--- config.mk ---
export PLATFORM = asap7
export DESIGN_NAME = flit_vc_ingress_buffer
export DESIGN_NICKNAME = d
export VERILOG_FILES = /design/src/rtl/flit_pkg.sv /design/src/rtl/flit_vc_ingress_buffer_vc_fifo.sv /design/src/rtl/flit_vc_ingress_buffer.sv
export SDC_FILE = /design/constraint.sdc
export NUM_CORES = 1
export LEC_CHECK = 0
export BUFFER_PORTS_ARGS = -buffer_cell BUFx2_ASAP7_75t_R
export CAP_MARGIN = 40
export CORE_MARGIN = 1
export CORE_UTILIZATION = 30
export CORNER = WC
export DETAILED_ROUTE_END_ITERATION = 10
export SLEW_MARGIN = 25
export SYNTH_ARGS = -nofsm -noshare
export SYNTH_HDL_FRONTEND = slang
export SYNTH_SLANG_ARGS = --single-unit
--- constraint.sdc ---
# times in ps, capacitances in fF
create_clock -name CLK -period 381 [get_ports CLK]
set_input_delay 38.1 -clock CLK [delete_from_list [all_inputs] [get_ports CLK]]
set_output_delay 38.1 -clock CLK [all_outputs]
set_load 2 [all_outputs]
--- src/rtl/flit_pkg.sv ---
// -----------------------------------------------------------------------------
// flit_pkg
//   Shared flit geometry for the VC ingress buffer and its FIFOs.
//   Default widths, field bit positions, the VC index type and small helpers
//   that pull the valid bit, tail bit and VC field out of a flit.
// -----------------------------------------------------------------------------
package flit_pkg;

  localparam int unsigned DEF_FLIT_WIDTH = 32;
  localparam int unsigned DEF_NUM_VCS    = 2;
  localparam int unsigned DEF_VC_LSB     = 0;
  localparam int unsigned DEF_VC_DEPTH   = 4;

  localparam int unsigned VC_W      = $clog2(DEF_NUM_VCS);
  localparam int unsigned VALID_BIT = DEF_FLIT_WIDTH - 1;
  localparam int unsigned TAIL_BIT  = DEF_FLIT_WIDTH - 2;

  typedef logic [VC_W-1:0]           vc_idx_t;
  typedef logic [DEF_FLIT_WIDTH-1:0] flit_t;

  function automatic logic flit_valid(input flit_t f);
    return f[VALID_BIT];
  endfunction

  function automatic logic flit_tail(input flit_t f);
    return f[TAIL_BIT];
  endfunction

  function automatic vc_idx_t flit_vc(input flit_t f);
    return f[DEF_VC_LSB +: VC_W];
  endfunction

endpackage

--- src/rtl/flit_vc_ingress_buffer_vc_fifo.sv ---
// -----------------------------------------------------------------------------
// vc_fifo
//   One synchronous FIFO for a single virtual channel.
//   Ports:
//     clk, rst         : clock, synchronous active-high reset
//     push, push_data  : write strobe and data (ignored when full)
//     pop              : read strobe (ignored when empty)
//     head             : current head entry, valid when !empty
//     count            : number of stored entries
//     full, empty      : occupancy flags derived from count
//   Pointers wrap modulo DEPTH, so DEPTH need not be a power of two.
// -----------------------------------------------------------------------------
module vc_fifo
  import flit_pkg::*;
#(
  parameter  int unsigned WIDTH = DEF_FLIT_WIDTH,
  parameter  int unsigned DEPTH = DEF_VC_DEPTH,
  localparam int unsigned CNT_W = $clog2(DEPTH + 1),
  localparam int unsigned PTR_W = $clog2(DEPTH)
) (
  input  logic             clk,
  input  logic             rst,
  input  logic             push,
  input  logic [WIDTH-1:0] push_data,
  input  logic             pop,
  output logic [WIDTH-1:0] head,
  output logic [CNT_W-1:0] count,
  output logic             full,
  output logic             empty
);

  logic [WIDTH-1:0] mem_q [DEPTH];
  logic [PTR_W-1:0] wr_ptr_q, wr_ptr_d;
  logic [PTR_W-1:0] rd_ptr_q, rd_ptr_d;
  logic [CNT_W-1:0] count_q, count_d;
  logic             do_push, do_pop;

  function automatic logic [PTR_W-1:0] ptr_inc(input logic [PTR_W-1:0] p);
    return (p == PTR_W'(DEPTH - 1)) ? '0 : p + PTR_W'(1);
  endfunction

  assign full  = (count_q == CNT_W'(DEPTH));
  assign empty = (count_q == '0);
  assign count = count_q;
  assign head  = mem_q[rd_ptr_q];

  always_comb begin
    do_push  = push && !full;
    do_pop   = pop && !empty;
    wr_ptr_d = do_push ? ptr_inc(wr_ptr_q) : wr_ptr_q;
    rd_ptr_d = do_pop  ? ptr_inc(rd_ptr_q) : rd_ptr_q;
    count_d  = count_q;
    case ({do_push, do_pop})
      2'b10:   count_d = count_q + CNT_W'(1);
      2'b01:   count_d = count_q - CNT_W'(1);
      default: count_d = count_q;
    endcase
  end

  always_ff @(posedge clk) begin
    if (rst) begin
      wr_ptr_q <= '0;
      rd_ptr_q <= '0;
      count_q  <= '0;
    end else begin
      wr_ptr_q <= wr_ptr_d;
      rd_ptr_q <= rd_ptr_d;
      count_q  <= count_d;
    end
  end

  // Storage needs no reset: entries are only observed through count.
  always_ff @(posedge clk) begin
    if (do_push) begin
      mem_q[wr_ptr_q] <= push_data;
    end
  end

endmodule

--- src/rtl/flit_vc_ingress_buffer.sv ---
// -----------------------------------------------------------------------------
// flit_vc_ingress_buffer
//   Network-side responder for a bridge flit send port. Buffers incoming
//   flits in per-VC FIFOs, advertises per-VC space, and drains them to a
//   downstream consumer with round-robin VC arbitration and per-packet
//   VC locking (no interleaving within a packet).
//   Ports:
//     CLK, RST               : clock, synchronous active-high reset
//     put_flit, put_flit_valid : flit from bridge and enqueue strobe
//     get_non_full_vcs       : bit v set when VC v has a free entry
//     get_non_full_vcs_ready : bridge sampling strobe (no effect on state)
//     out_flit, out_vc       : head flit of the granted VC and its VC index
//     out_valid, out_ready   : output handshake
//     overflow               : sticky, a flit arrived for a full VC
// -----------------------------------------------------------------------------
module flit_vc_ingress_buffer
  import flit_pkg::*;
#(
  parameter  int unsigned FLIT_WIDTH = DEF_FLIT_WIDTH,
  parameter  int unsigned NUM_VCS    = DEF_NUM_VCS,
  parameter  int unsigned VC_LSB     = DEF_VC_LSB,
  parameter  int unsigned VC_DEPTH   = DEF_VC_DEPTH,
  localparam int unsigned VCW        = $clog2(NUM_VCS)
) (
  input  logic                  CLK,
  input  logic                  RST,
  input  logic [FLIT_WIDTH-1:0] put_flit,
  input  logic                  put_flit_valid,
  output logic [NUM_VCS-1:0]    get_non_full_vcs,
  input  logic                  get_non_full_vcs_ready,
  output logic [FLIT_WIDTH-1:0] out_flit,
  output logic                  out_valid,
  input  logic                  out_ready,
  output logic [VCW-1:0]        out_vc,
  output logic                  overflow
);

  localparam int unsigned CNT_W = $clog2(VC_DEPTH + 1);

  logic [FLIT_WIDTH-1:0] fifo_head  [NUM_VCS];
  logic [CNT_W-1:0]      fifo_count [NUM_VCS];
  logic [NUM_VCS-1:0]    fifo_full;
  logic [NUM_VCS-1:0]    fifo_empty;
  logic [NUM_VCS-1:0]    fifo_push;
  logic [NUM_VCS-1:0]    fifo_pop;

  logic           lock_q, lock_d;
  logic [VCW-1:0] lock_vc_q, lock_vc_d;
  logic [VCW-1:0] rr_last_q, rr_last_d;
  logic           overflow_q, overflow_d;

  logic           enq;
  logic [VCW-1:0] in_vc;
  logic [VCW-1:0] grant;
  logic           fire;
  logic           out_tail;

  // The sampling strobe is purely informational for the bridge.
  logic unused_ready;
  assign unused_ready = get_non_full_vcs_ready;

  assign enq   = put_flit_valid && put_flit[FLIT_WIDTH-1];
  assign in_vc = put_flit[VC_LSB +: VCW];

  for (genvar v = 0; v < NUM_VCS; v++) begin : g_vc
    assign fifo_push[v]        = enq && (in_vc == VCW'(v));
    assign fifo_pop[v]         = fire && (grant == VCW'(v));
    assign get_non_full_vcs[v] = (fifo_count[v] < CNT_W'(VC_DEPTH));

    vc_fifo #(
      .WIDTH (FLIT_WIDTH),
      .DEPTH (VC_DEPTH)
    ) u_fifo (
      .clk       (CLK),
      .rst       (RST),
      .push      (fifo_push[v]),
      .push_data (put_flit),
      .pop       (fifo_pop[v]),
      .head      (fifo_head[v]),
      .count     (fifo_count[v]),
      .full      (fifo_full[v]),
      .empty     (fifo_empty[v])
    );
  end

  // Grant: the locked VC if mid-packet, else the first non-empty VC after
  // rr_last. When nothing is pending the default is rr_last+1, which makes
  // out_vc read 0 straight out of reset.
  always_comb begin
    logic [VCW-1:0] cand;
    logic           found;
    grant = rr_last_q + VCW'(1);
    cand  = '0;
    found = 1'b0;
    if (lock_q) begin
      grant = lock_vc_q;
    end else begin
      for (int unsigned i = 1; i <= NUM_VCS; i++) begin
        cand = rr_last_q + VCW'(i);
        if (!found && !fifo_empty[cand]) begin
          grant = cand;
          found = 1'b1;
        end
      end
    end
  end

  assign out_valid = !fifo_empty[grant];
  assign out_flit  = out_valid ? fifo_head[grant] : '0;
  assign out_vc    = grant;
  assign out_tail  = out_flit[FLIT_WIDTH-2];
  assign fire      = out_valid && out_ready;
  assign overflow  = overflow_q;

  always_comb begin
    lock_d     = lock_q;
    lock_vc_d  = lock_vc_q;
    rr_last_d  = rr_last_q;
    // Full test uses the pre-edge count, so a same-cycle pop does not save it.
    overflow_d = overflow_q || (enq && fifo_full[in_vc]);
    if (fire) begin
      if (out_tail) begin
        lock_d    = 1'b0;
        rr_last_d = grant;
      end else begin
        lock_d    = 1'b1;
        lock_vc_d = grant;
      end
    end
  end

  always_ff @(posedge CLK) begin
    if (RST) begin
      lock_q     <= 1'b0;
      lock_vc_q  <= '0;
      rr_last_q  <= VCW'(NUM_VCS - 1);
      overflow_q <= 1'b0;
    end else begin
      lock_q     <= lock_d;
      lock_vc_q  <= lock_vc_d;
      rr_last_q  <= rr_last_d;
      overflow_q <= overflow_d;
    end
  end

endmodule

--- asap7_excerpts/config.mk ---
# Excerpt of asap7/config.mk
# A value set with ?= is a default, which the design's own settings replace.
export DONT_USE_CELLS          = *x1p*_ASAP7* *xp*_ASAP7*
export DONT_USE_CELLS          += SDF* ICG*
export PLACE_DENSITY ?= 0.60
export MIN_ROUTING_LAYER       ?= M2
export MIN_CLK_ROUTING_LAYER   ?= M4
export MAX_ROUTING_LAYER       ?= M7
--- asap7_excerpts/tech.lef ---
# Excerpt of asap7/lef/asap7_tech_1x_201209.lef
LAYER M1
  TYPE ROUTING ;
  DIRECTION VERTICAL ;
  PITCH 0.036 ;
  WIDTH 0.018 ;
END M1
LAYER M2
  TYPE ROUTING ;
  DIRECTION HORIZONTAL ;
  WIDTH 0.018 ;
  PITCH 0.045 0.036 ;
END M2
LAYER M3
  TYPE ROUTING ;
  DIRECTION VERTICAL ;
  PITCH 0.036 ;
  WIDTH 0.018 ;
END M3
LAYER M4
  TYPE ROUTING ;
  DIRECTION HORIZONTAL ;
  PITCH 0.048 ;
  WIDTH 0.024 ;
END M4
LAYER M5
  TYPE ROUTING ;
  DIRECTION VERTICAL ;
  PITCH 0.048 ;
  WIDTH 0.024 ;
END M5
LAYER M6
  TYPE ROUTING ;
  DIRECTION HORIZONTAL ;
  PITCH 0.064 ;
  WIDTH 0.032 ;
END M6
LAYER M7
  TYPE ROUTING ;
  DIRECTION VERTICAL ;
  PITCH 0.064 ;
  WIDTH 0.032 ;
  TYPE ROUTING ;
  DIRECTION VERTICAL ;
END M7
# Excerpt of asap7/lef/asap7sc7p5t_28_R_1x_220121a.lef
SITE asap7sc7p5t
  CLASS CORE ;
  SIZE 0.054 BY 0.270 ;
END asap7sc7p5t
--- asap7_excerpts/setRC.tcl ---
# Excerpt of asap7/setRC.tcl
# kohm/um and fF/um, for estimates until the routed wires are extracted.
set_layer_rc -layer M2 -resistance 4.62311E-02 -capacitance 1.84542E-01
set_layer_rc -layer M3 -resistance 3.63251E-02 -capacitance 1.53955E-01
set_layer_rc -layer M4 -resistance 2.03083E-02 -capacitance 1.89434E-01
set_layer_rc -layer M5 -resistance 1.93005E-02 -capacitance 1.71593E-01
set_layer_rc -layer M6 -resistance 1.18619E-02 -capacitance 1.76146E-01
set_layer_rc -layer M7 -resistance 1.25311E-02 -capacitance 1.47030E-01
set_wire_rc -signal -resistance 3.23151E-02 -capacitance 1.73323E-01
set_wire_rc -clock -resistance 5.13971E-02 -capacitance 1.44549E-01
--- asap7_excerpts/cells.lib ---
/* An excerpt, not the whole library; the values are those that the flow read. It holds, for a
   selection of cell families, the type with the most total area after synthesis of run 1. Some
   cells of the worst setup path after synthesis of run 1 are included. Some of that path's arcs
   have their delay table, with only the index points near the path's slews and loads. Further
   tables are examples, with their first few index points only. All files have the units and
   conditions of the first. Everything else is left out. */
/* asap7/lib/NLDM/asap7sc7p5t_AO_RVT_SS_nldm_211120.lib.gz */
library (asap7sc7p5t_AO_RVT_SS_nldm_211120) {
  delay_model : table_lookup;
  capacitive_load_unit (1,ff);
  leakage_power_unit : "1pW";
  time_unit : "1ps";
  voltage_unit : "1V";
  nom_temperature : 100;
  nom_voltage : 0.63;
  operating_conditions (PVT_0P63V_100C) {
    process : 1;
    temperature : 100;
    voltage : 0.63;
  }
  lu_table_template (delay_template_7x7_x1) {
    variable_1 : input_net_transition;
    variable_2 : total_output_net_capacitance;
  }
  power_lut_template (power_template_7x7_x1) {
    variable_1 : input_transition_time;
    variable_2 : total_output_net_capacitance;
  }
  cell (AO21x1_ASAP7_75t_R) {
    area : 0.08748;
    leakage_power () {
      value : 1595.57;
    }
    pin (Y) {
      direction : output;
      function : "(A1 * A2) + (B)";
      internal_power () {
        related_pin : "B";
        when : "(!A1 * !A2)";
        rise_power (power_template_7x7_x1) {
          index_1 ("5, 10");
          index_2 ("0.72, 1.44");
          values ( \
            "0.0825674, 0.085276", \
            "0.0801757, 0.0829891" \
          );
        }
      }
    }
    pin (A1) {
      direction : input;
      capacitance : 0.514506;
      rise_capacitance : 0.514506;
      fall_capacitance : 0.50706;
    }
    pin (A2) {
      direction : input;
      capacitance : 0.528252;
      rise_capacitance : 0.528014;
      fall_capacitance : 0.528252;
    }
    pin (B) {
      direction : input;
      capacitance : 0.529141;
      rise_capacitance : 0.525341;
      fall_capacitance : 0.529141;
    }
  }
  cell (AOI211x1_ASAP7_75t_R) {
    area : 0.17496;
    pin (Y) {
      direction : output;
      function : "(!A1 * !B * !C) + (!A2 * !B * !C)";
      timing () {
        related_pin : "A2";
        timing_sense : negative_unate;
        timing_type : combinational;
        cell_fall (delay_template_7x7_x1) {
          index_1 ("10, 20, 40");
          index_2 ("0.72, 1.44, 2.88");
          values ( \
            "22.1795, 28.7301, 41.5205", \
            "25.3933, 31.9977, 44.7883", \
            "32.2798, 38.9052, 51.6994" \
          );
        }
      }
    }
    pin (A1) {
      direction : input;
      capacitance : 0.760731;
      rise_capacitance : 0.758134;
      fall_capacitance : 0.760731;
    }
    pin (A2) {
      direction : input;
      capacitance : 0.842862;
      rise_capacitance : 0.833361;
      fall_capacitance : 0.842862;
    }
    pin (B) {
      direction : input;
      capacitance : 0.820116;
      rise_capacitance : 0.811382;
      fall_capacitance : 0.820116;
    }
    pin (C) {
      direction : input;
      capacitance : 0.904409;
      rise_capacitance : 0.904409;
      fall_capacitance : 0.901558;
    }
  }
}
/* asap7/lib/NLDM/asap7sc7p5t_OA_RVT_SS_nldm_211120.lib.gz */
library (asap7sc7p5t_OA_RVT_SS_nldm_211120) {
  cell (OA211x2_ASAP7_75t_R) {
    area : 0.11664;
    leakage_power () {
      value : 2244.72;
    }
    pin (Y) {
      direction : output;
      function : "(A1 * B * C) + (A2 * B * C)";
    }
    pin (A1) {
      direction : input;
      capacitance : 0.452518;
      rise_capacitance : 0.450054;
      fall_capacitance : 0.452518;
    }
    pin (A2) {
      direction : input;
      capacitance : 0.481403;
      rise_capacitance : 0.481403;
      fall_capacitance : 0.480953;
    }
    pin (B) {
      direction : input;
      capacitance : 0.364942;
      rise_capacitance : 0.364942;
      fall_capacitance : 0.359935;
    }
    pin (C) {
      direction : input;
      capacitance : 0.375156;
      rise_capacitance : 0.375156;
      fall_capacitance : 0.368269;
    }
  }
}
/* asap7/lib/NLDM/asap7sc7p5t_SEQ_RVT_SS_nldm_220123.lib */
library (asap7sc7p5t_SEQ_RVT_SS_nldm_220123) {
  lu_table_template (delay_template_7x7) {
    variable_1 : input_net_transition;
    variable_2 : total_output_net_capacitance;
  }
  power_lut_template (passive_power_template_7x1) {
    variable_1 : input_transition_time;
  }
  cell (DFFHQNx1_ASAP7_75t_R) {
    area : 0.2916;
    leakage_power () {
      value : 3148.24;
    }
    pin (QN) {
      direction : output;
      function : "IQN";
      timing () {
        related_pin : "CLK";
        timing_sense : non_unate;
        timing_type : rising_edge;
        cell_rise (delay_template_7x7) {
          index_1 ("5, 10");
          index_2 ("5.76, 11.52");
          values ( \
            "110.158, 148.157", \
            "111.962, 149.964" \
          );
        }
      }
    }
    pin (CLK) {
      direction : input;
      capacitance : 0.446638;
      rise_capacitance : 0.446567;
      fall_capacitance : 0.446638;
      internal_power () {
        when : "(!D * !QN)";
        fall_power (passive_power_template_7x1) {
          index_1 ("5, 10");
          values ( \
            "0.451302, 0.449199" \
          );
        }
      }
    }
    pin (D) {
      direction : input;
      capacitance : 0.524726;
      rise_capacitance : 0.524726;
      fall_capacitance : 0.518657;
    }
    ff (IQN,IQNN) {
      clocked_on : "CLK";
      next_state : "!D";
    }
  }
}
/* asap7/lib/NLDM/asap7sc7p5t_SIMPLE_RVT_SS_nldm_211120.lib.gz */
library (asap7sc7p5t_SIMPLE_RVT_SS_nldm_211120) {
  lu_table_template (delay_template_7x7_x1) {
    variable_1 : input_net_transition;
    variable_2 : total_output_net_capacitance;
  }
  cell (AND3x2_ASAP7_75t_R) {
    area : 0.10206;
    pin (Y) {
      direction : output;
      function : "(A * B * C)";
      timing () {
        related_pin : "B";
        timing_sense : positive_unate;
        timing_type : combinational;
        cell_rise (delay_template_7x7_x1) {
          index_1 ("10, 20, 40");
          index_2 ("1.44, 2.88");
          values ( \
            "41.8986, 48.5361", \
            "44.3082, 50.9473", \
            "49.2692, 55.7519" \
          );
        }
      }
    }
    pin (A) {
      direction : input;
      capacitance : 0.548068;
      rise_capacitance : 0.547896;
      fall_capacitance : 0.548068;
    }
    pin (B) {
      direction : input;
      capacitance : 0.509482;
      rise_capacitance : 0.509482;
      fall_capacitance : 0.499963;
    }
    pin (C) {
      direction : input;
      capacitance : 0.542222;
      rise_capacitance : 0.542222;
      fall_capacitance : 0.531635;
    }
  }
  cell (NOR2x1_ASAP7_75t_R) {
    area : 0.08748;
    leakage_power () {
      value : 1352.53;
    }
    pin (Y) {
      direction : output;
      function : "(!A * !B)";
    }
    pin (A) {
      direction : input;
      capacitance : 0.940205;
      rise_capacitance : 0.913092;
      fall_capacitance : 0.940205;
    }
    pin (B) {
      direction : input;
      capacitance : 0.955654;
      rise_capacitance : 0.955654;
      fall_capacitance : 0.953931;
    }
  }
  cell (OR3x2_ASAP7_75t_R) {
    area : 0.10206;
    pin (Y) {
      direction : output;
      function : "(A) + (B) + (C)";
      timing () {
        related_pin : "C";
        timing_sense : positive_unate;
        timing_type : combinational;
        cell_fall (delay_template_7x7_x1) {
          index_1 ("40, 80");
          index_2 ("2.88, 5.76");
          values ( \
            "67.4627, 77.6124", \
            "74.1818, 84.3856" \
          );
        }
      }
    }
    pin (A) {
      direction : input;
      capacitance : 0.54974;
      rise_capacitance : 0.54974;
      fall_capacitance : 0.548778;
    }
    pin (B) {
      direction : input;
      capacitance : 0.50876;
      rise_capacitance : 0.501622;
      fall_capacitance : 0.50876;
    }
    pin (C) {
      direction : input;
      capacitance : 0.538296;
      rise_capacitance : 0.529822;
      fall_capacitance : 0.538296;
    }
  }
}
# The excerpt's cells in the synthesized netlist of run 1
[synth_cells_by_type] cell="DFFHQNx1" n=278 area_um2=81.065
[synth_cells_by_type] cell="AO21x1" n=248 area_um2=21.695
[synth_cells_by_type] cell="NOR2x1" n=223 area_um2=19.508
[synth_cells_by_type] cell="OA211x2" n=129 area_um2=15.047
[synth_cells_by_type] cell="AND3x2" n=30 area_um2=3.062
[synth_cells_by_type] cell="AOI211x1" n=2 area_um2=0.350
[synth_cells_by_type] cell="OR3x2" n=1 area_um2=0.102
[synth_cells_by_type] cell="other types (24)" n=571 area_um2=45.665
[synth_cells_by_type] cell="all cells" n=1482 area_um2=186.493

# Worst setup path after synthesis of run 1, arc by arc
# Ideal clock, no wire load.
[synth_path_start] kind="register to output" launch_clk_at_ps=0.0
[synth_arcs] cell="DFFHQNx1" arc="CLK -> QN" edge_in_out="rise -> rise" input_slew_ps=0.0 fanout=6 load_fF=5.88 cell_delay_ps=109.1 t_out_ps=109.1
[synth_arcs] cell="AND3x4" arc="A -> Y" edge_in_out="rise -> rise" input_slew_ps=98.7 fanout=2 load_fF=1.34 cell_delay_ps=56.6 t_out_ps=165.7
[synth_arcs] cell="AOI211x1" arc="A2 -> Y" edge_in_out="rise -> fall" input_slew_ps=19.5 fanout=2 load_fF=0.97 cell_delay_ps=27.5 t_out_ps=193.3
[synth_arcs] cell="OR3x2" arc="C -> Y" edge_in_out="fall -> fall" input_slew_ps=42.8 fanout=6 load_fF=4.34 cell_delay_ps=73.1 t_out_ps=266.3
[synth_arcs] cell="INVx3" arc="A -> Y" edge_in_out="fall -> rise" input_slew_ps=38.0 fanout=6 load_fF=4.62 cell_delay_ps=26.2 t_out_ps=292.6
[synth_arcs] cell="BUFx4f" arc="A -> Y" edge_in_out="rise -> rise" input_slew_ps=31.6 fanout=10 load_fF=5.49 cell_delay_ps=37.4 t_out_ps=330.0
[synth_arcs] cell="OR3x1" arc="A -> Y" edge_in_out="rise -> rise" input_slew_ps=25.8 fanout=1 load_fF=0.51 cell_delay_ps=24.6 t_out_ps=354.6
[synth_arcs] cell="AND3x2" arc="B -> Y" edge_in_out="rise -> rise" input_slew_ps=12.9 fanout=1 load_fF=2.00 cell_delay_ps=45.2 t_out_ps=399.8
[synth_path_end] t_arrival_ps=399.8 required_time_ps=342.9 setup_slack_ps=-56.9

==> summary.md, run 1 <==
| Metric | Value |
|---|---|
| Die width | `approximately 27 microns` |
| Wirelength per Cell | `~2.3 microns` |
| Boundary Pins | `74` |
| Unrepaired setup endpoints after global routing | `true` |
| Share of the core filled with cells | `between 30 and 40%` |
| Setup crit start kind | `register` |
| Highest cell delay on the worst timing path | `95 ps` |
| Final routed DRC violation total | `0` |
| Post-synth design cell area | `186 sq um` |
| Final ANT Viol Nets | `0` |
| Slew at the pin closest to its max-slew limit | `approximately 170 ps` |
| TritonCTS clock tree | `done` |
| Total power draw | `between 3 and 4 mW` |
| Cell breakdown of the critical path | `AND3x4 > AOI211x1 > OR3x2 > BUFx6f > OR3x1 > AND3x2 > BUFx2` |
| Final min period | `between 500 and 600 ps` |
| Detailed-route wire length | `between 4000 and 5000 microns` |
| Number of cells on the worst reg-to-reg path | `12` |
| Iteration-0 DRC count of the detailed router | `around 380` |
| DRT Pass-1 Iters | `4` |
| Starting utilization of the core area | `30.2%` |
| Mapped Nets | `roughly 1,500` |
| Final hold slack | `5.42 ps` |
| CTS root buf | `BUFx8_ASAP7_75t_R` |
| Top cell type's share of synthesized area | `43.5%` |
| Post-route fraction of the period consumed by the critical path | `154%` |
| Largest net degree at the start of global routing | `23` |
| Data arrival time of the critical path | `between 500 and 600 ps` |
| Violated checks | `negative setup slack` |
| Number of vias after detailed routing | `between 10,000 and 15,000` |
| Routability Congestion | `between 0.5 and 0.6` |
| Final global-route overflow total | `0` |
| CTS HTree Levels | `1` |
| Top fanout value on the critical path | `19` |
| Multi-input combinational cell area | `approximately 94 sq um` |
| Area added between synthesis and finish | `22.2%` |
| Worst-Skew Late Latency | `about 120 ps` |
| Max Slew Vio Count | `0` |
| M2 WL | `roughly 1800 microns` |
| Maximum achievable frequency | `1710 MHz` |
| Half-perimeter wire length of the detailed placement result | `around 2800 microns` |
| Die footprint | `~730 sq um` |
| Number of buffers between clock root and the deepest sink | `3` |
| Final layout net count | `roughly 1,700` |
| Clk sink count | `278` |
| Filler Cell Count | `2,818` |
| Cell depth of the worst setup path | `7` |
| CTS buffer count | `17` |
| Die H | `26.9 microns` |
| First-pass GRT wire length | `6540 microns` |
| WP buf/inv | `2` |
| Top cell type by total area after synthesis | `DFFHQNx1_ASAP7_75t_R` |
| Max-Cap Viols | `0` |
| Via count of the first global-routing pass | `between 10,000 and 15,000` |
| Gate Count Post-Synth | `1,482` |
| Worst hold path class | `in -> reg` |
| Rows | `between 90 and 100` |
| Endpoint kind of the worst setup timing path | `primary output` |
| DR WL M4 | `around 280 microns` |
| Clock-pin slew reported for the worst setup and hold paths after clock tree synthesis | `~23 ps` |
| Reg area | `81.2 sq um` |
| Final worst clock skew | `approximately 13 ps` |
| Slew Limit Headroom | `between 40% and 50%` |
| Number of buffers inserted by port buffering | `~70` |
| Power density relative to cell area | `between 15,000 and 20,000 mW/mm^2` |
| Floorplan core area | `just over 600 sq um` |
| Sum of M3 wire segment lengths after detailed routing | `about 2100 microns` |
| Status | `finished with violations` |
| CP max-delay cell | `DFFHQNx1_ASAP7_75t_R` |
| Final Hold Viols | `0` |
| Routed vias/inst | `6.94` |
| Post-layout worst setup margin | `-204 ps` |
| Peak ir drop on the vdd network | `5.29 mV` |
| Antenna diode instance count | `0` |
| Layout cell share with drive strength beyond 1 | `38.2%` |
| Top Family by Delay on Critical Path | `simple AND/OR/NAND/NOR gates` |
| Cell leakage power | `3230 nW` |
| Total of flip-flops plus latches after synthesis | `roughly 280` |
| Synth cell types | `31` |
| Largest cells by area after synthesis | `DFFHQNx1_ASAP7_75t_R (43%), AO21x1_ASAP7_75t_R (12%), NOR2x1_ASAP7_75t_R (10%)` |
| Hold Path Depth | `4` |
| Syn Area/Cell | `between 0.1 and 0.15 sq um` |
| Overall track demand over capacity in global routing | `about 7.1%` |
| Setup Viol. Count Final | `309` |
| CP Data Required Time | `between 300 and 400 ps` |
| Worst setup path category | `reg -> out` |
| Warning count from the yosys run | `1` |
| Sequential-to-total area share from yosys stat | `43.5%` |
==> Yosys cell counts <==
cell / instances
AND4x1_ASAP7_75t_R: 1
XNOR2x2_ASAP7_75t_R: 8
AOI21x1_ASAP7_75t_R: 6
OR4x1_ASAP7_75t_R: 3
OA21x2_ASAP7_75t_R: 13
BUFx4f_ASAP7_75t_R: 11
BUFx3_ASAP7_75t_R: 16
AND3x1_ASAP7_75t_R: 17
DFFHQNx1_ASAP7_75t_R: 278
NAND2x1_ASAP7_75t_R: 134
BUFx2_ASAP7_75t_R: 65
OA211x2_ASAP7_75t_R: 129
AND3x4_ASAP7_75t_R: 1
OR5x1_ASAP7_75t_R: 1
AND2x2_ASAP7_75t_R: 42
OR2x2_ASAP7_75t_R: 9
NAND3x1_ASAP7_75t_R: 2
AOI211x1_ASAP7_75t_R: 2
OAI21x1_ASAP7_75t_R: 4
BUFx5_ASAP7_75t_R: 1
OR3x2_ASAP7_75t_R: 1
XOR2x2_ASAP7_75t_R: 2
AND3x2_ASAP7_75t_R: 30
NOR2x1_ASAP7_75t_R: 223
OR3x1_ASAP7_75t_R: 68
AO21x1_ASAP7_75t_R: 248
INVx3_ASAP7_75t_R: 1
INVx1_ASAP7_75t_R: 147
AO211x2_ASAP7_75t_R: 1
NAND2x2_ASAP7_75t_R: 1
BUFx6f_ASAP7_75t_R: 17
==> layout by cell type (no fill, tap or decap), drive strengths merged <==
cell type	instances
AND2	42
OAI21	4
XNOR2	8
BUF	328
OA211	129
OR2	9
AO211	1
NAND2	135
AND3	50
OA21	13
XOR2	2
AO21	248
OR3	69
NOR2	223
AOI21	6
DFFHQN	278
INV	148
NAND3	2
OR4	3
OR5	1
AND4	1
AOI211	2
==> flip-flops by register name (all words and copies together) (netlist names), named ones only <==
register              flops
g_vc.u_fifo.mem_q       256
g_vc.u_fifo.count         6
g_vc.u_fifo.wr_ptr_q      4
lock_q                    1
lock_vc_q                 1
g_vc.u_fifo.rd_ptr_q      4
rr_last_q                 1
overflow                  1
==> cells by family after synthesis <==
group,synth area share [%]
XOR/XNOR,0.860
buffers and inverters,8.86
AO/OA/AOI/OAI,21.4
AND/OR/NAND/NOR,25.5
flip-flops,43.5
==> final timing paths <==
kind	from	end	slack, ps
worst max-delay path	g_vc[0].u_fifo.count[1]$_SDFFE_PP0P_	out_flit[21]	-204
worst min-delay path	put_flit[22]	g_vc[0].u_fifo.mem_q[2][22]$_DFFE_PP_	5
worst max register to register	g_vc[0].u_fifo.count[0]$_SDFFE_PP0P_	g_vc[0].u_fifo.mem_q[0][6]$_DFFE_PP_	-118
worst min register to register	g_vc[1].u_fifo.mem_q[1][31]$_DFFE_PP_	g_vc[1].u_fifo.mem_q[1][31]$_DFFE_PP_	79
==> worst reg2reg max path, delay by kind of cell (launching register included) <==
kind                   cells  stage delay (ps)
and+or+nand+nor            3               89
DFF                        1               85
buffers and inverters      7              221
AOI/OAI and AO/OA          2               97
==> timing repair <==
item / in CTS / in global routing
setup endpoints to repair: 307 / 311
pin swaps: 9 / 6
cloned: 16 / 1
gates resized for setup: 139 / 51
hold buffers: 66 / 4
setup buffers: 11 / 13
endpoints found under the hold margin: 251 / 4
==> metrics by stage <==
step / setup WS, ps / TNS, ps / area, sq um / cells
floorplan: -53.7 / -3614 / 194 / 1482
global placement: -84.4 / -12790 / 204 / 1748
detailed placement: -86.5 / -14510 / 204 / 1748
CTS: -210 / -20599 / 224 / 1870
global route: -224 / -27702 / 228 / 1886
finish: -204 / -23390 / 228 / 1886
==> layout make-up <==
type,instances,area share [%]
multi-input cells,948,41.4
flip-flops and latches,278,35.6
repair buffers,299,14.6
clock buffers,29,3.20
inverters,148,2.90
well taps,184,2.35
==> report_power, final <==
part	switching (mW)	internal [mW]	total [mW]
clock network	0.235	0.311	0.546
logic	0.687	1.05	1.74
registers	0.157	1.01	1.17
total	1.08	2.38	3.46
==> per-layer routing <==
layer	track usage (%)	vias to the layer above	part of all wire, %
M7	0	-	0
M4	1.26	78	6.6
M1	-	5285	-
M5	1.17	0	1.9
M6	0	0	0
M2	16.9	7232	42
M3	14.7	490	49
Power figures use the tool's default switching activity.
==> inputs of run 2 (changes only) <==
--- a/config.mk
+++ b/config.mk
@@ -14,4 +14,6 @@
 export SLEW_MARGIN = 25
 export SYNTH_ARGS = -nofsm -noshare
 export SYNTH_HDL_FRONTEND = slang
+export SYNTH_HIERARCHICAL = 1
+export SYNTH_MINIMUM_KEEP_SIZE = 0
 export SYNTH_SLANG_ARGS = --single-unit
==> run 2 against run 1 <==
  * The run still ends with negative setup slack unresolved
  * Flip-flop and latch count unchanged
  * Combinational power down 74%
  * Sequential power down 24%
  * Die area up 7.7%
  * Setup slack better by 16 ps
  * Synthesized area up 8.4%
==> summary.md, run 2 <==
| Metric | Value |
|---|---|
| Top fanout value on the critical path | `12 (-7)` |
| Rows | `95 (+3.3%)` |
| Clock power frac | `28.9% (+13 points)` |
| Maximum achievable frequency | `1760 MHz (+2.9%)` |
| Post-route fraction of the period consumed by the critical path | `149% (-4.3 points)` |
| Power density relative to cell area | `8160 mW/mm^2 (-46%)` |
| Floorplan core area | `665 sq um (+7.5%)` |
| Slew at the pin closest to its max-slew limit | `142 ps (-25.4 ps)` |
| Setup crit start kind | `register` |
| Violated checks | `negative setup slack` |
| Status | `finished with violations` |
| Detailed-route wire length | `4860 microns (+13%)` |
| Number of vias after detailed routing | `14,400 (+9.7%)` |
| Final hold slack | `2.27 ps (-3.15 ps)` |
| Post-synth design cell area | `202 sq um (+8.4%)` |
| Flip-flop count of the largest register after layout | `256 (unchanged)` |
| Syn Area/Cell | `0.122 sq um (-3.1%)` |
| Crit path capture | `out_flit[3]` |
| Layout cell share with drive strength beyond 1 | `41.7% (+3.4 points)` |
| Post-detailed-placement cell area | `214 sq um (+4.9%)` |
| Cell types with the highest counts after synthesis | `DFFHQNx1_ASAP7_75t_R (278), INVx1_ASAP7_75t_R (219), AO21x1_ASAP7_75t_R (164)` |
| CTS HTree Levels | `1 (unchanged)` |
| Clk sink count | `278 (unchanged)` |
| Placement Setup Slack | `-81.3 ps (+5.18 ps)` |
| Leading cell types in the layout, fill and taps excluded | `DFFHQNx1_ASAP7_75t_R (272), INVx1_ASAP7_75t_R (214), BUFx2_ASAP7_75t_R (188)` |
| First-pass GRT wire length | `7210 microns (+10%)` |
| Slew Limit Headroom | `55.5% (+7.9 points)` |
| Setup TNS | `-7823 ps (+15,567 ps)` |
| Reg-to-reg endpoint | `g_vc[1].u_fifo/rd_ptr_q[1]$_SDFFE_PP0P_` |
| CP max-delay cell | `DFFHQNx3_ASAP7_75t_R` |
| Post-layout worst setup margin | `-188 ps (+16.3 ps)` |
| Final Hold Viols | `0 (unchanged)` |
| Combinational power share | `24.2% (-26 points)` |
| R2R setup slack | `-133 ps (-15 ps)` |
| Endpoint kind of the worst setup timing path | `primary output` |
| Iteration-0 DRC count of the detailed router | `265 (-31%)` |
| Number of buffers inserted by port buffering | `72 (unchanged)` |
| Worst hold path class | `in -> reg` |
| Filler Cell Count | `3,108 (+10%)` |
| Area added between synthesis and finish | `15.0%` |
| Highest cell delay on the worst timing path | `119 ps (+24 ps)` |
| Boundary Pins | `74 (unchanged)` |
| Final global-route overflow total | `0 (unchanged)` |
| Worst-Skew Late Latency | `125 ps (about the same)` |
| Worst setup path category | `reg -> out` |
| Most frequent standard cell in the layout excluding fill and tap cells | `DFFHQNx1_ASAP7_75t_R` |
| Final std cells w/o fill | `2,093 (+11%)` |
| Cell breakdown of the critical path | `BUFx12f > BUFx3 > OA211x2 > AO21x1 > AND2x2 > OA21x2 > BUFx2` |
| Number of buffers between clock root and the deepest sink | `3 (unchanged)` |
| Synth cell types | `28 (-9.7%)` |
| Placed insts | `1,968 (+13%)` |
| Number of cells on the worst reg-to-reg path | `12 (unchanged)` |
| Die footprint | `781 sq um (+7.7%)` |
| Switching Power | `0.477 mW (-56%)` |
| Sequential power share | `46.8% (+13 points)` |
| Cell leakage power | `3310 nW (+2.5%)` |
| Mapped Nets | `1,695 (+12%)` |
| Total power draw | `1.90 mW (-45%)` |
| Wirelength per Cell | `2.32 microns (+1.6%)` |
| Die width | `28.0 microns (+3.8%)` |
| Cell Int Power | `1.42 mW (-40%)` |
| Launch instance of the worst register-to-register path | `g_vc[0].u_fifo/count[2]$_SDFFE_PP0P_` |
| Max-Cap Viols | `0 (unchanged)` |
| Final instance area | `232 sq um (+1.9%)` |
| Unrepaired setup endpoints after global routing | `true` |
| Die H | `28.0 microns (+3.8%)` |
| Final layout net count | `1,882 (+8.8%)` |
| Top cell type's share of synthesized area | `40.1% (-3.4 points)` |
| Sequential-to-total area share from yosys stat | `40.1% (-3.4 points)` |
| Final routed DRC violation total | `0 (unchanged)` |
| Cell with the most instances after synthesis | `DFFHQNx1_ASAP7_75t_R` |
| Async SR Flop Fraction | `0% (unchanged)` |
| Routed vias/inst | `6.86 (-1.1%)` |
| Final min period | `569 ps (-16.3 ps)` |
| Setup Viol. Count Final | `99 (-68%)` |
| Final worst clock skew | `11.8 ps (-0.721 ps)` |
| DRT Pass-1 Iters | `4 (unchanged)` |
| Data arrival time of the critical path | `531 ps (-16 ps)` |
| Antenna diode instance count | `0 (unchanged)` |
| CP Data Required Time | `343 ps (about the same)` |
| Predominant post-synthesis flop cell | `DFFHQNx1_ASAP7_75t_R` |
| Routability Congestion | `0.547 (+0.18%)` |
| Top cell type by total area after synthesis | `DFFHQNx1_ASAP7_75t_R` |
| CTS root buf | `BUFx8_ASAP7_75t_R` |
| Net Sw Frac | `25.2% (-6.0 points)` |
| Register with the most flip-flops | `g_vc.u_fifo/mem_q` |
| Gate Count Post-Synth | `1,658 (+12%)` |
| Share of the core filled with cells | `34.9% (-1.9 points)` |
| Overall track demand over capacity in global routing | `7.18% (+0.13 points)` |
| Largest cells by area after synthesis | `DFFHQNx1_ASAP7_75t_R (40%), AO21x2_ASAP7_75t_R (8.1%), AO21x1_ASAP7_75t_R (7.1%)` |
| Warning count from the yosys run | `34 (+33)` |
| Peak ir drop on the vdd network | `3.41 mV (-36%)` |
| Starting utilization of the core area | `30.4% (+0.24 points)` |
| Half-perimeter wire length of the detailed placement result | `3190 microns (+14%)` |
| TritonCTS clock tree | `done` |
| Via count of the first global-routing pass | `12,800 (+6.9%)` |
| Final ANT Viol Nets | `0 (unchanged)` |
| Clock-pin slew reported for the worst setup and hold paths after clock tree synthesis | `23 ps (about the same)` |
| CTS buffer count | `18 (+1)` |
| Largest net degree at the start of global routing | `34 (+48%)` |
| Total of flip-flops plus latches after synthesis | `278 (unchanged)` |
| Max Slew Vio Count | `0 (unchanged)` |
## run 2: cell types whose count changed in the layout (fill, tap and decap cells not counted), moves of 24 or more
| cell | delta |
|---|---|
| AO21x1_ASAP7_75t_R | -85 |
| AND3x2_ASAP7_75t_R | -29 |
| OA21x2_ASAP7_75t_R | +97 |
| BUFx2_ASAP7_75t_R | +24 |
| INVx1_ASAP7_75t_R | +70 |
| NOR2x2_ASAP7_75t_R | -67 |
| AO21x2_ASAP7_75t_R | +162 |
| AND3x1_ASAP7_75t_R | +132 |
| AND2x2_ASAP7_75t_R | +24 |
| OR3x1_ASAP7_75t_R | -58 |
| OA211x2_ASAP7_75t_R | -57 |
| BUFx6f_ASAP7_75t_R | -34 |
## run 2: layout make-up
| type | count | area (sq um) | share of cell area, % |
|---|---|---|---|
| Timing Repair Buffer | 292 | 27.9 | 12.0 |
| Inverter | 222 | 9.93 | 4.27 |
| Sequential cell | 278 | 81.2 | 34.9 |
| Clock inverter | 4 | 0.846 | 0.364 |
| Multi-Input combinational cell | 1033 | 98.6 | 42.5 |
| Tap cell | 238 | 6.94 | 2.99 |
| Clock buffer | 26 | 6.84 | 2.94 |
## run 2: worst min path at each step
stage	start	to	slack, ps	depth (start not counted)
5_1_grt	put_flit[20]	g_vc[0].u_fifo/mem_q[2][20]$_DFFE_PP_	0.3	4
2_1_floorplan	RST	g_vc[1].u_fifo/count[0]$_SDFFE_PP0P_	29	1
3_5_place_dp	RST	g_vc[1].u_fifo/count[0]$_SDFFE_PP0P_	82	2
4_1_cts	put_flit[13]	g_vc[0].u_fifo/mem_q[2][13]$_DFFE_PP_	0.3	4
3_3_place_gp	g_vc[0].u_fifo/mem_q[2][4]$_DFFE_PP_	g_vc[0].u_fifo/mem_q[2][4]$_DFFE_PP_	81	1
6_report	RST	rr_last_q$_SDFFE_PP1P_	2	4
## run 2: metal layers
layer	up-vias	wire length, microns	track usage (%)
M1	5763	-	-
M5	0	86	0.895
M3	696	2230	14.1
M7	-	0	0
M2	7826	2120	18.2
M6	0	0	0
M4	73	422	1.66
## run 2: worst max-delay path, delay by kind of cell, from the launching register on
kind / cells / cell delay (ps)
AND/OR/NAND/NOR: 1 / 38
AO/OA/AOI/OAI: 3 / 130
buffers and inverters: 3 / 112
flip-flops: 1 / 119
## run 2: kinds of logic after synthesis
family	count (synthesis)	share of synthesized area [%]
xor gates and xnor gates	6	0.476
and+or+nand+nor	505	22.1
DFF	278	40.1
AOI/OAI and AO/OA	522	25.9
buffers and inverters	347	11.5
## run 2: power groups by stage
stage	clock, mW	sequential [mW]	combinational (mW)
floorplan	0	0.905	0.381
global placement	0	0.910	0.427
detailed placement	0	0.910	0.429
CTS	0.554	0.889	0.454
global route	0.573	0.893	0.483
finish	0.548	0.888	0.459
## run 2: repair_timing
action / 4_1_cts / 5_1_grt
pin swaps: 5 / 20
gates resized for setup: 37 / 54
endpoints found under the setup margin: 68 / 147
hold buffers: 70 / 0
setup buffers: 5 / 18
hold endpoints to repair: 258 / 0
cloned: 0 / 5
